### config.mk
export PLATFORM = asap7
export DESIGN_NAME = seg7_count_display
export DESIGN_NICKNAME = d
export VERILOG_FILES = /design/src/rtl/seg7_pkg.sv /design/src/rtl/seg7_encode.sv /design/src/rtl/seg7_count_display.sv
export SDC_FILE = /design/constraint.sdc
export NUM_CORES = 1
export LEC_CHECK = 0
export BUFFER_PORTS_ARGS = -buffer_cell BUFx4_ASAP7_75t_R
export CORE_MARGIN = 1.2
export CORE_UTILIZATION = 64
export CORNER = BC
export CTS_CLUSTER_SIZE = 25
export DETAILED_ROUTE_END_ITERATION = 10
export PLACE_DENSITY = 0.95
export SETUP_SLACK_MARGIN = 40.0
export SLEW_MARGIN = 10
export SYNTH_ARGS = -nofsm -noshare
export SYNTH_HDL_FRONTEND = slang
export SYNTH_HIERARCHICAL = 1
export SYNTH_MINIMUM_KEEP_SIZE = 0
export SYNTH_SLANG_ARGS = --single-unit
### constraint.sdc
# times in ps, capacitances in fF
create_clock -name clk -period 565 [get_ports clk]
set_clock_uncertainty 20 [all_clocks]
set_input_delay 169.5 -clock clk [delete_from_list [all_inputs] [get_ports clk]]
set_output_delay 169.5 -clock clk [all_outputs]
set_load 1 [all_outputs]
### src/rtl/seg7_pkg.sv
// seg7_pkg: shared segment patterns, digit codes and anode constants for
// the multiplexed seven-segment display blocks.
// Purely declarative: no latency, no flow control.
package seg7_pkg;

  // Active-high segment patterns, bit order {g,f,e,d,c,b,a}.
  localparam logic [6:0] SEG_0     = 7'h3F;
  localparam logic [6:0] SEG_1     = 7'h06;
  localparam logic [6:0] SEG_2     = 7'h5B;
  localparam logic [6:0] SEG_3     = 7'h4F;
  localparam logic [6:0] SEG_4     = 7'h66;
  localparam logic [6:0] SEG_5     = 7'h6D;
  localparam logic [6:0] SEG_6     = 7'h7D;
  localparam logic [6:0] SEG_7     = 7'h07;
  localparam logic [6:0] SEG_8     = 7'h7F;
  localparam logic [6:0] SEG_9     = 7'h6F;
  localparam logic [6:0] SEG_A     = 7'h77;
  localparam logic [6:0] SEG_B     = 7'h7C;
  localparam logic [6:0] SEG_C     = 7'h39;
  localparam logic [6:0] SEG_D     = 7'h5E;
  localparam logic [6:0] SEG_E     = 7'h79;
  localparam logic [6:0] SEG_F     = 7'h71;
  localparam logic [6:0] SEG_U     = 7'h3E;
  localparam logic [6:0] SEG_BLANK = 7'h00;

  // All anodes off (anodes are active-low).
  localparam logic [3:0] ANODE_OFF = 4'b1111;

  // What a digit position shows: a 4-bit value, one of the letters, or nothing.
  typedef enum logic [1:0] {
    DK_NUM,
    DK_LET_U,
    DK_LET_D,
    DK_BLANK
  } digit_kind_e;

  typedef struct packed {
    digit_kind_e kind;
    logic [3:0]  val;
  } digit_code_t;

  function automatic digit_code_t num_code(input logic [3:0] v);
    digit_code_t c;
    c.kind = DK_NUM;
    c.val  = v;
    return c;
  endfunction

  function automatic digit_code_t kind_code(input digit_kind_e k);
    digit_code_t c;
    c.kind = k;
    c.val  = 4'd0;
    return c;
  endfunction

endpackage

### src/rtl/seg7_encode.sv
// seg7_encode: maps a digit code to an active-high {g,f,e,d,c,b,a} pattern.
// Latency: purely combinational.
// Backpressure: none.
// Ports: code (digit code in), pattern (7-bit active-high segments out).
module seg7_encode
  import seg7_pkg::*;
(
  input  digit_code_t code,
  output logic [6:0]  pattern
);

  always_comb begin
    pattern = SEG_BLANK;
    case (code.kind)
      DK_NUM: begin
        case (code.val)
          4'h0: pattern = SEG_0;
          4'h1: pattern = SEG_1;
          4'h2: pattern = SEG_2;
          4'h3: pattern = SEG_3;
          4'h4: pattern = SEG_4;
          4'h5: pattern = SEG_5;
          4'h6: pattern = SEG_6;
          4'h7: pattern = SEG_7;
          4'h8: pattern = SEG_8;
          4'h9: pattern = SEG_9;
          4'hA: pattern = SEG_A;
          4'hB: pattern = SEG_B;
          4'hC: pattern = SEG_C;
          4'hD: pattern = SEG_D;
          4'hE: pattern = SEG_E;
          4'hF: pattern = SEG_F;
          default: pattern = SEG_BLANK;
        endcase
      end
      DK_LET_U: pattern = SEG_U;
      DK_LET_D: pattern = SEG_D;
      default:  pattern = SEG_BLANK;
    endcase
  end

endmodule

### src/rtl/seg7_count_display.sv
// seg7_count_display: drives a 4-digit common-anode display with the counter
// value (digits 1:0) and direction letter (digit 3), latched once per frame.
// Latency: seg/an/dp registered, aligned with the registered digit index.
// Backpressure: none; inputs are sampled only at the end-of-frame snapshot.
// Ports: clk, rst_n (sync, active-low), count[3:0], dir, blank in;
//        seg[6:0] (active-low), dp, an[3:0] (one-hot active-low), frame_done out.
// Build option: define SEG7_HEX_DISPLAY_EN to show the count as one hex digit.
module seg7_count_display
  import seg7_pkg::*;
#(
  parameter int SCAN_DIV = 100000
) (
  input  logic       clk,
  input  logic       rst_n,
  input  logic [3:0] count,
  input  logic       dir,
  input  logic       blank,
  output logic [6:0] seg,
  output logic       dp,
  output logic [3:0] an,
  output logic       frame_done
);

  localparam int              PW         = (SCAN_DIV > 2) ? $clog2(SCAN_DIV) : 1;
  localparam logic [PW-1:0]   PRESC_LAST = PW'(SCAN_DIV - 1);

  logic [PW-1:0] presc_q, presc_d;
  logic [1:0]    digit_q, digit_d;
  logic [3:0]    sh_count_q, sh_count_d;
  logic          sh_dir_q, sh_dir_d;
  logic          sh_blank_q, sh_blank_d;
  logic [6:0]    seg_q, seg_d;
  logic [3:0]    an_q, an_d;
  logic          dp_q, dp_d;

  logic          tick;
  logic          snap;
  digit_code_t   code0, code1, disp_code;
  logic [6:0]    pattern;

  // Scan timing and snapshot.
  always_comb begin
    tick       = (presc_q == PRESC_LAST);
    snap       = tick && (digit_q == 2'd3);
    presc_d    = tick ? '0 : presc_q + PW'(1);
    digit_d    = tick ? digit_q + 2'd1 : digit_q;
    sh_count_d = sh_count_q;
    sh_dir_d   = sh_dir_q;
    sh_blank_d = sh_blank_q;
    if (snap) begin
      sh_count_d = count;
      sh_dir_d   = dir;
      sh_blank_d = blank;
    end
  end

  // Digit content. Built from the next-cycle index and shadow so the
  // registered outputs line up with digit_q, and the first cycle of the
  // digit0 slot already shows the freshly latched value.
  always_comb begin
`ifdef SEG7_HEX_DISPLAY_EN
    code0 = num_code(sh_count_d);
    code1 = kind_code(DK_BLANK);
`else
    if (sh_count_d >= 4'd10) begin
      code0 = num_code(sh_count_d - 4'd10);
      code1 = num_code(4'd1);
    end else begin
      code0 = num_code(sh_count_d);
      code1 = kind_code(DK_BLANK);
    end
`endif
    case (digit_d)
      2'd0:    disp_code = code0;
      2'd1:    disp_code = code1;
      2'd2:    disp_code = kind_code(DK_BLANK);
      default: disp_code = sh_dir_d ? kind_code(DK_LET_U) : kind_code(DK_LET_D);
    endcase
  end

  seg7_encode u_encode (
    .code    (disp_code),
    .pattern (pattern)
  );

  always_comb begin
    seg_d = ~pattern;
    an_d  = ~(4'b0001 << digit_d);
    dp_d  = 1'b1;
    if (sh_blank_d) begin
      seg_d = 7'h7F;
      an_d  = ANODE_OFF;
    end
  end

  always_ff @(posedge clk) begin
    if (!rst_n) begin
      presc_q    <= '0;
      digit_q    <= 2'd0;
      sh_count_q <= 4'd0;
      sh_dir_q   <= 1'b1;
      sh_blank_q <= 1'b1;
      seg_q      <= 7'h7F;
      an_q       <= ANODE_OFF;
      dp_q       <= 1'b1;
    end else begin
      presc_q    <= presc_d;
      digit_q    <= digit_d;
      sh_count_q <= sh_count_d;
      sh_dir_q   <= sh_dir_d;
      sh_blank_q <= sh_blank_d;
      seg_q      <= seg_d;
      an_q       <= an_d;
      dp_q       <= dp_d;
    end
  end

  assign seg        = seg_q;
  assign an         = an_q;
  assign dp         = dp_q;
  // Decoded from registered scan state only; high in the snapshot cycle.
  assign frame_done = snap;

endmodule

==> results.sh, run 1 <==
export IMPL_worstSetupPathType="flip-flop to primary output"
export IMPL_setup_tns_ps=0
export IMPL_ctsResizeCount=0
export IMPL_stdcell_count=305
export IMPL_clock_fmax_mhz=2141
export IMPL_drcViolationCount=0
export IMPL_dieWidth_um=9.295
export IMPL_peakVddDrop_uv=2077
export IMPL_status="completed"
export IMPL_die_y_um=9.295
export IMPL_port_buffers=19
export IMPL_crit_path_frequent_cell="OR5x1"
export IMPL_synthCells=244
export IMPL_ys_seq_area_frac=0.3450
export IMPL_yosysMostFrequentCell="DFFHQNx1"
export IMPL_grt_max_degree=15
export IMPL_synth_nets=252
export IMPL_drive_gt1_frac=0.3813
export IMPL_gr_usage_all_layers=0.06749
export IMPL_ant_nets=0
export IMPL_grt_overflow_total=0
export IMPL_synthArstFlopShare=0
export IMPL_holdBufCountCts=0
export IMPL_cts_sinks=36
export IMPL_dp_hpwl_um=342.4
export IMPL_die_area_um2=86.40
export IMPL_area_delta_synth_final_pct=9.585
export IMPL_dp_cells=297
export IMPL_vias=2009
export IMPL_multi_input_area_um2=17.16
export IMPL_rsz0062_at_grt="false"
export IMPL_layout_nets=264
export IMPL_ys_seq_elements=36
export IMPL_hp_class="flip-flop to flip-flop"
export IMPL_cap_violations=0
export IMPL_cp_start_kind="flip-flop"
export IMPL_yosysUniqueCellTypes=37
export IMPL_hold_viol=0
export IMPL_numCtsBuffers=5
export IMPL_syn_area_um2=30.43
export IMPL_post_cts_setup_buffer_count=0
export IMPL_grt_pass1_wl_um=784
export IMPL_cts_tree="done"
export IMPL_yosys_warnings=33
export IMPL_core_region_area_um2=44.09
export IMPL_path_delay_family="simple AND/OR/NAND/NOR gates"
export IMPL_fin_crit_sh=0.8266
export IMPL_fillers=228
export IMPL_critPathMaxStageDelay_ps=59
export IMPL_r2r_start="presc_q[0]$_SDFF_PP0_"
export IMPL_cp_required_ps=376
export IMPL_start_util=0.6901
export IMPL_synth_top_cell_by_area="DFFHQNx1"
export IMPL_grt_pass1_vias=1804
export IMPL_ios=21
export IMPL_placed_area_um2=32.35
export IMPL_relSlewSlack=0.6596
export IMPL_worst_path_buf_inv=2
export IMPL_avgRoutedWirePerCell_um=1.466
export IMPL_seq_area_um2=10.50
export IMPL_cts_clk_slew_worst_paths_ps=24
export IMPL_worst_pin_slew_ps=108.9
export IMPL_avgSynthCellArea_um2=0.1247
export IMPL_wirelength_um=447
export IMPL_synth_area_leaders="DFFHQNx1 (34%), NAND2x1 (6.9%), AND3x1 (5.7%)"
export IMPL_netlist_top_cells_count="DFFHQNx1 (36), NAND2x1 (24), INVx1 (22), AND3x1 (20)"
export IMPL_synth_ff_type="DFFHQNx1"
export IMPL_h_tree_depth=2
export IMPL_first_iter_violations=90
export IMPL_synth_top_area_frac=0.3450
export IMPL_final_max_slew_violation_count=0
export IMPL_crit_slowest_cell="OR5x1"
export IMPL_antennaDiodeCount=0
export IMPL_min_period_ps=467.0
export IMPL_cp_cell_sequence="OR5x1, OR5x1, OR3x2, INVx5, BUFx4"
export IMPL_root_buffer="BUFx2"
export IMPL_clkLatencyLatePin_ps=39
export IMPL_viasPerCell=6.587
export IMPL_power_leakage_nw=24.78
export IMPL_drt_pass1_iter_count=4
export IMPL_rows=24
export IMPL_critPathMaxFanout=11
export IMPL_place_congestion=0.4840
export IMPL_setup_viol=0
export IMPL_cts_max_path_buffers=2
export IMPL_pwr_density_cell_nw_per_um2=5301
export IMPL_fin_area_um2=33.34
export IMPL_hold_start="presc_q[4]$_SDFF_PP0_"
export IMPL_crit_path_end_kind="primary output"
export IMPL_crit_start="presc_q[0]$_SDFF_PP0_"
export IMPL_crit_arrival_ps=278
-- power by group --
part / internal (mW) / switching (mW) / leakage [nW]
Sequential: 0.0960 / 0.000894 / 5.39
Clock: 0.0419 / 0.0330 / 0.805
Combinational: 0.00287 / 0.00208 / 18.6
Total: 0.141 / 0.0360 / 24.8
-- stage by stage --
step           hold WS (ps)  utilization  power (mW)  worst slack [ps]
2_1_floorplan         23.72            -      0.1039             180.4
3_3_place_gp          24.98       0.7338      0.1058             148.1
3_5_place_dp          25.24       0.7338      0.1059             145.3
4_1_cts               25.89       0.7563      0.1771             99.82
5_1_grt               28.35       0.7563      0.1805             90.52
6_report              25.61       0.7563      0.1768             97.98
-- state kept, by name, indices dropped and copies added (netlist names) --
name        count
presc_q        17
seg             7
an              4
sh_count_q      4
digit_q         2
sh_blank_q      1
sh_dir_q        1
-- path summary, 6_finish.rpt --
check	endpoint	slack [ps]	cells past startpoint
setup / recovery	frame_done	98	5
hold / removal	presc_q[4]$_SDFF_PP0_	26	2
setup reg to reg	seg[3]$_SDFF_PP1_	141	11
hold reg to reg	presc_q[4]$_SDFF_PP0_	26	2
-- logic make-up after synthesis --
logic type,synth area share
other,0.001437
AOI/OAI and AO/OA,0.1792
adders and majority gates,0.008625
buffers and inverters,0.08960
and+or+nand+nor,0.3498
xor gates and xnor gates,0.02635
DFF,0.3450
-- placed cells by master, fill, tap and decap left out, types with 2 or more instances in the layout --
cell / count
XOR2x2: 3
AND3x1: 20
BUFx4: 19
AND4x1: 2
OR4x1: 6
NAND2x1: 24
INVx1: 22
NAND2x2: 8
AO21x1: 8
DFFHQNx1: 36
OR3x1: 13
MAJx2: 2
OAI21x1: 12
OR2x2: 13
OR5x1: 7
AOI211x1: 2
BUFx2: 6
OA21x2: 13
AND2x2: 12
XNOR2x2: 2
OA211x2: 8
INVx2: 3
NOR2x1: 2
-- layer usage --
layer	wire [um]	track usage	up-vias
M1	-	-	851
M2	192	0.1606	1047
M3	207	0.1270	100
M4	39	0.02329	11
M5	8	0.01645	0
M6	0	0	0
M7	0	0	-
-- cell type report --
class	instances	area share
multi-input combinational	166	0.5146
sequential	36	0.3148
timing repair buffer	19	0.05815
tap	48	0.04198
inverter	27	0.03935
tie	1	0.001312
clock buffer	8	0.02973
-- worst min-delay path, stage by stage, from the launching register on --
cell      delay (ps)
DFFHQNx1          41
NAND2x1            7
AND3x1            12
Power figures use the tool's default switching activity.
==> run 2, diff against run 1 <==
--- a/config.mk
+++ b/config.mk
@@ -5,13 +5,14 @@
 export SDC_FILE = /design/constraint.sdc
 export NUM_CORES = 1
 export LEC_CHECK = 0
+export ABC_AREA = 1
 export BUFFER_PORTS_ARGS = -buffer_cell BUFx4_ASAP7_75t_R
 export CORE_MARGIN = 1.2
-export CORE_UTILIZATION = 64
+export CORE_UTILIZATION = 60
 export CORNER = BC
 export CTS_CLUSTER_SIZE = 25
 export DETAILED_ROUTE_END_ITERATION = 10
-export PLACE_DENSITY = 0.95
+export PLACE_DENSITY = 0.93
 export SETUP_SLACK_MARGIN = 40.0
 export SLEW_MARGIN = 10
 export SYNTH_ARGS = -nofsm -noshare
==> constraint.sdc (replaced) <==
# times in ps, capacitances in fF
create_clock -name clk -period 480 [get_ports clk]
set_clock_uncertainty 20 [all_clocks]
set_input_delay 144 -clock clk [delete_from_list [all_inputs] [get_ports clk]]
set_output_delay 144 -clock clk [all_outputs]
set_load 1 [all_outputs]
==> run 2 against run 1 <==
Hold slack got worse by 2.1 ps. Routed wire length increased by 5.8%. Clock-buffer cell count decreased by 3. Critical path depth increased by 10. Worst setup slack improved by 13 ps. Non-clock buffer count unchanged. Via count increased by 3.0%. Register-to-register slack got worse by 31 ps. Combinational power increased by 28%.
==> results.sh, run 2 <==
export IMPL_vias=2069
export IMPL_cap_violations=0
export IMPL_cts_clk_slew_worst_paths_ps=21
export IMPL_clkLatencyLatePin_ps=37
export IMPL_cp_start_kind="flip-flop"
export IMPL_first_iter_violations=36
export IMPL_mostFrequentLayoutCells="INVx1 (45), NAND2x1 (38), DFFHQNx1 (36)"
export IMPL_synth_top_cell_by_area="DFFHQNx1"
export IMPL_cp_required_ps=489
export IMPL_post_cts_setup_buffer_count=0
export IMPL_yosysMostFrequentCell="INVx1"
export IMPL_hold_end="presc_q[10]$_SDFF_PP0_"
export IMPL_crit_path_end_kind="flip-flop"
export IMPL_root_buffer="BUFx2"
export IMPL_avgSynthCellArea_um2=0.1203
export IMPL_hp_class="flip-flop to flip-flop"
export IMPL_dr_wl_m4_um=25
export IMPL_netlist_top_cells_count="INVx1 (45), NAND2x1 (38), DFFHQNx1 (36), NOR2x1 (32), OAI21x1 (18)"
export IMPL_cts_max_path_buffers=2
export IMPL_start_util=0.6394
export IMPL_stdcell_count=340
export IMPL_r2r_end="seg[6]$_SDFF_PP1_"
export IMPL_ys_seq_elements=36
export IMPL_hold_path_cell_count=1
export IMPL_viasPerCell=6.085
export IMPL_wl_m3_um=249
export IMPL_peakVddDrop_uv=1142
export IMPL_ios=21
export IMPL_avgRoutedWirePerCell_um=1.391
export IMPL_cts_sinks=36
export IMPL_place_congestion=0.4856
export IMPL_synthCells=274
export IMPL_drcViolationCount=0
export IMPL_grt_max_degree=13
export IMPL_fillers=259
export IMPL_die_area_um2=96.28
export IMPL_drt_pass1_iter_count=2
export IMPL_synth_top_area_frac=0.3184
export IMPL_crit_arrival_ps=378
export IMPL_area_delta_synth_final_pct=7.476
export IMPL_grt_pass1_wl_um=843
export IMPL_synth_ff_type="DFFHQNx1"
export IMPL_ant_nets=0
export IMPL_setup_tns_ps=0
export IMPL_power_leakage_nw=24.21
export IMPL_rsz0062_at_grt="false"
export IMPL_antennaDiodeCount=0
export IMPL_drive_gt1_frac=0.2049
export IMPL_largest_reg_flops=17
export IMPL_synth_nets=282
export IMPL_grt_overflow_total=0
export IMPL_synth_area_leaders="DFFHQNx1 (32%), NAND2x1 (10%), NOR2x1 (8.5%)"
export IMPL_rows=26
export IMPL_dieWidth_um=9.812
export IMPL_wl_m2_um=186
export IMPL_dp_hpwl_um=383.5
export IMPL_die_y_um=9.812
export IMPL_whs_ps=23.49
export IMPL_yosys_warnings=33
export IMPL_status="completed"
export IMPL_port_buffers=19
export IMPL_ctsResizeCount=0
export IMPL_clock_fmax_mhz=2709
export IMPL_setup_viol=0
export IMPL_holdBufCountCts=0
export IMPL_worstSetupPathType="flip-flop to flip-flop"
export IMPL_ys_seq_area_frac=0.3184
export IMPL_cts_tree="done"
export IMPL_min_period_ps=369.2
export IMPL_reg2reg_depth=15
export IMPL_core_region_area_um2=51.55
export IMPL_numCtsBuffers=5
export IMPL_grt_pass1_vias=1995
export IMPL_critPathMaxFanout=11
export IMPL_relSlewSlack=0.7627
export IMPL_syn_area_um2=32.97
export IMPL_final_common_cell="INVx1"
export IMPL_rrSetupSlack_ps=111
export IMPL_yosysUniqueCellTypes=33
export IMPL_worst_pin_slew_ps=75.93
export IMPL_r2r_start="presc_q[4]$_SDFF_PP0_"
export IMPL_dp_cells=335
export IMPL_gr_usage_all_layers=0.06502
export IMPL_synthArstFlopShare=0
export IMPL_h_tree_depth=2
export IMPL_layout_nets=298
export IMPL_hold_start="presc_q[10]$_SDFF_PP0_"
export IMPL_largest_register="presc_q"
export IMPL_wirelength_um=473
export IMPL_hold_viol=0
export IMPL_final_max_slew_violation_count=0
export IMPL_pwr_density_cell_nw_per_um2=4739
export IMPL_fin_crit_sh=0.7692
run 2: critical path: stages (launching register included):
cell and delay (ps):
DFFHQNx1 55, INVx3 13, NAND2x2 9, NOR2x1 12, NAND2x1 13, NOR3x1 37, NAND2x1 37, NAND2x1 16
NAND2x2 18, AOI21x1 12, NOR2x1 34, INVx2 23, NAND2x1 19, OA21x2 20, AOI21x1 8, NAND2x1 11
run 2: worst max path at each step:
stage                                 startpoint                end  cells after the start
final                      presc_q[4]$_SDFF_PP0_  seg[6]$_SDFF_PP1_                     15
after global placement     presc_q[0]$_SDFF_PP0_  seg[6]$_SDFF_PP1_                     13
after detailed placement   presc_q[4]$_SDFF_PP0_  seg[6]$_SDFF_PP1_                     15
after CTS                 presc_q[15]$_SDFF_PP0_         frame_done                      5
after floorplan                         count[1]  seg[3]$_SDFF_PP1_                     11
after global routing       presc_q[0]$_SDFF_PP0_  seg[6]$_SDFF_PP1_                     13
run 2: where the power goes:
group | total [mW] | switching, mW | leakage [nW] | internal, mW
Sequential | 0.114 | 0.00116 | 5.39 | 0.113
Combinational | 0.00638 | 0.00336 | 18.6 | 0.00300
Clock | 0.0475 | 0.0333 | 0.217 | 0.0142
Total | 0.168 | 0.0378 | 24.2 | 0.130
run 2: cell families (layout without fill, tap and decap cells):
kind of cell,after synthesis,in the layout,share of synthesized area
and+or+nand+nor,127,127,0.3950
xor gates and xnor gates,4,4,0.01946
DFF,36,36,0.3184
AOI/OAI and AO/OA,46,46,0.1539
other,1,1,0.001327
buffers and inverters,60,74,0.1119
run 2: area by class of cell:
| type | count | area, um2 | share of cell area |
|---|---|---|---|
| timing repair buffer | 19 | 1.939 | 0.05473 |
| sequential | 36 | 10.50 | 0.2963 |
| multi-input combinational | 177 | 18.74 | 0.5288 |
| inverter | 50 | 2.333 | 0.06584 |
| clock buffer | 5 | 0.3645 | 0.01029 |
| tie | 1 | 0.04374 | 0.001235 |
| tap | 52 | 1.516 | 0.04280 |
run 2: through the flow:
stage | setup slack, ps | util | area, um2 | power (mW)
2_1_floorplan | 156.7 | - | 32.97 | 0.1228
3_3_place_gp | 120.3 | 0.6801 | 35.06 | 0.1250
3_5_place_dp | 111.5 | 0.6801 | 35.06 | 0.1250
4_1_cts | 111.2 | 0.6872 | 35.43 | 0.1689
5_1_grt | 95.60 | 0.6872 | 35.43 | 0.1720
6_report | 110.8 | 0.6872 | 35.43 | 0.1679
run 2: routing by layer:
| metal | track usage | part of all wire | vias up |
|---|---|---|---|
| M1 | - | - | 884 |
| M2 | 0.1385 | 0.39 | 1102 |
| M3 | 0.1360 | 0.53 | 71 |
| M4 | 0.01998 | 0.053 | 12 |
| M5 | 0.01814 | 0.023 | 0 |
| M6 | 0 | 0 | 0 |
| M7 | 0 | 0 | - |
==> run 3, diff against run 2 <==
--- a/config.mk
+++ b/config.mk
@@ -8,11 +8,11 @@
 export ABC_AREA = 1
 export BUFFER_PORTS_ARGS = -buffer_cell BUFx4_ASAP7_75t_R
 export CORE_MARGIN = 1.2
-export CORE_UTILIZATION = 60
+export CORE_UTILIZATION = 54
 export CORNER = BC
 export CTS_CLUSTER_SIZE = 25
 export DETAILED_ROUTE_END_ITERATION = 10
-export PLACE_DENSITY = 0.93
+export PLACE_DENSITY = 0.89
 export SETUP_SLACK_MARGIN = 40.0
 export SLEW_MARGIN = 10
 export SYNTH_ARGS = -nofsm -noshare
==> constraint.sdc (replaced) <==
# times in ps, capacitances in fF
create_clock -name clk -period 334 [get_ports clk]
set_clock_uncertainty 20 [all_clocks]
set_input_delay 100.2 -clock clk [delete_from_list [all_inputs] [get_ports clk]]
set_output_delay 100.2 -clock clk [all_outputs]
set_load 1 [all_outputs]
==> run 3 against run 2 <==
Core utilization up 2.1 points. Critical endpoint is now frame_done. Cell count up 15%. Routed wire length up 32%. First-iteration DRC count up 5.6%. Register-to-register slack worse by 89 ps. Via count up 14%. Total power up 78%. Sequential share of layout area down 4.1 points. Die area up 8.3%. Non-clock buffer count up 45.
==> results.sh, run 3 (synthesized netlist as in run 2, its figures left out) <==
export IMPL_first_iter_violations=38
export IMPL_clock_fmax_mhz=3195
export IMPL_holdBufCountCts=0
export IMPL_fin_area_um2=41.32
export IMPL_grt_max_degree=13
export IMPL_placed_area_um2=36.44
export IMPL_reg2reg_depth=16
export IMPL_grt_pass1_vias=2314
export IMPL_drive_gt1_frac=0.3720
export IMPL_cts_tree="done"
export IMPL_gr_usage_all_layers=0.07644
export IMPL_die_y_um=10.21
export IMPL_setup_viol=0
export IMPL_layout_nets=343
export IMPL_setup_tns_ps=0
export IMPL_rows=28
export IMPL_dpl_worst_slack_ps=10.69
export IMPL_cp_required_ps=214
export IMPL_viasPerCell=5.995
export IMPL_pwr_density_cell_nw_per_um2=7244
export IMPL_final_common_cell="INVx1"
export IMPL_fillers=257
export IMPL_path_delay_family="simple AND/OR/NAND/NOR gates"
export IMPL_vias=2350
export IMPL_rsz0062_at_grt="true"
export IMPL_dp_cells=352
export IMPL_place_congestion=0.5526
export IMPL_hold_viol=0
export IMPL_dr_wl_m4_um=41
export IMPL_cts_max_path_buffers=2
export IMPL_multi_input_area_um2=19.58
export IMPL_critPathMaxStageDelay_ps=43
export IMPL_port_buffers=19
export IMPL_rrSetupSlack_ps=22
export IMPL_grt_overflow_total=0
export IMPL_die_area_um2=104.3
export IMPL_crit_slowest_cell="DFFHQNx1"
export IMPL_hp_class="flip-flop to flip-flop"
export IMPL_cp_start_kind="flip-flop"
export IMPL_wl_m2_um=215
export IMPL_final_max_slew_violation_count=0
export IMPL_clkLatencyLatePin_ps=39
export IMPL_r2r_start="presc_q[7]$_SDFF_PP0_"
export IMPL_cts_clk_slew_worst_paths_ps=27
export IMPL_whs_ps=34.32
export IMPL_min_period_ps=312.9
export IMPL_numCtsBuffers=5
export IMPL_grt_pass1_wl_um=1016
export IMPL_hold_start="presc_q[10]$_SDFF_PP0_"
export IMPL_ios=21
export IMPL_seq_area_um2=10.56
export IMPL_ant_nets=0
export IMPL_avgRoutedWirePerCell_um=1.597
export IMPL_start_util=0.5647
export IMPL_crit_path_frequent_cell="AND5x1"
export IMPL_r2r_end="seg[3]$_SDFF_PP1_"
export IMPL_h_tree_depth=2
export IMPL_cp_cell_sequence="BUFx3, AND3x1, AND5x1, AND5x1, BUFx4f"
export IMPL_fin_crit_sh=0.9370
export IMPL_drt_pass1_iter_count=4
export IMPL_dieWidth_um=10.21
export IMPL_hold_end="presc_q[10]$_SDFF_PP0_"
export IMPL_cts_sinks=36
export IMPL_wirelength_um=626
export IMPL_stdcell_count=392
export IMPL_mostFrequentLayoutCells="INVx1 (42), BUFx3 (41), NAND2x1 (34)"
export IMPL_hold_path_cell_count=2
export IMPL_cap_violations=0
export IMPL_largest_register="presc_q"
export IMPL_status="completed"
export IMPL_drcViolationCount=0
export IMPL_largest_reg_flops=17
export IMPL_area_delta_synth_final_pct=25.34
export IMPL_core_region_area_um2=58.38
export IMPL_peakVddDrop_uv=2817
export IMPL_crit_start="presc_q[14]$_SDFF_PP0_"
export IMPL_crit_path_end_kind="primary output"
export IMPL_worstSetupPathType="flip-flop to primary output"
export IMPL_worst_pin_slew_ps=61.06
export IMPL_worst_path_buf_inv=2
export IMPL_worst_slack_ps=21.06
export IMPL_critPathMaxFanout=3
export IMPL_relSlewSlack=0.8092
export IMPL_power_leakage_nw=32.07
export IMPL_antennaDiodeCount=0
export IMPL_crit_arrival_ps=193
export IMPL_wl_m3_um=349
export IMPL_root_buffer="BUFx2"
export IMPL_dp_hpwl_um=403.3
==> run 3: timing repair <==
item | in CTS | in global routing
setup buffers | 23 | 9
hold endpoints to repair | 0 | 0
endpoints found under the setup margin | 8 | 8
gates resized for setup | 18 | 1
pin swaps | 22 | 15
==> run 3: how the worst max path moves through the flow <==
stage | to | cells after the start | slack (ps)
2_1_floorplan | seg[3]$_SDFF_PP1_ | 17 | 23
3_3_place_gp | seg[3]$_SDFF_PP1_ | 14 | 16
3_5_place_dp | seg[3]$_SDFF_PP1_ | 14 | 11
4_1_cts | frame_done | 5 | 24
5_1_grt | seg[3]$_SDFF_PP1_ | 16 | 14
6_report | frame_done | 5 | 21
==> run 3: cell type report <==
type / instances / area share
tie: 1 / 0.001059
inverter: 50 / 0.05893
sequential: 36 / 0.2555
clock buffer: 8 / 0.02294
tap: 56 / 0.03952
multi-input combinational: 177 / 0.4739
timing repair buffer: 64 / 0.1482
==> run 3: worst min-delay path, stage by stage, from the launching register on <==
cell and delay [ps]:
DFFHQNx1 42, BUFx3 14, AOI211x1 12
==> run 3: layer usage <==
| metal | up-vias | share of wire | GRT usage |
|---|---|---|---|
| M2 | 1267 | 0.34 | 0.1470 |
| M6 | 0 | 0 | 0 |
| M7 | - | 0 | 0 |
| M4 | 16 | 0.065 | 0.02349 |
| M1 | 976 | - | - |
| M3 | 91 | 0.56 | 0.1730 |
| M5 | 0 | 0.030 | 0.02357 |
==> run 3: power by group <==
group	switching [mW]	internal (mW)
Sequential	0.000953	0.162
Combinational	0.00598	0.00542
Clock	0.0569	0.0677
Total	0.0638	0.235
==> run 3: per-stage QoR <==
stage / power (mW) / utilization
final: 0.2993 / 0.7078
after global routing: 0.3041 / 0.7078
after CTS: 0.2987 / 0.6933
after detailed placement: 0.1800 / 0.6241
after global placement: 0.1799 / 0.6241
after floorplan: 0.1768 / -
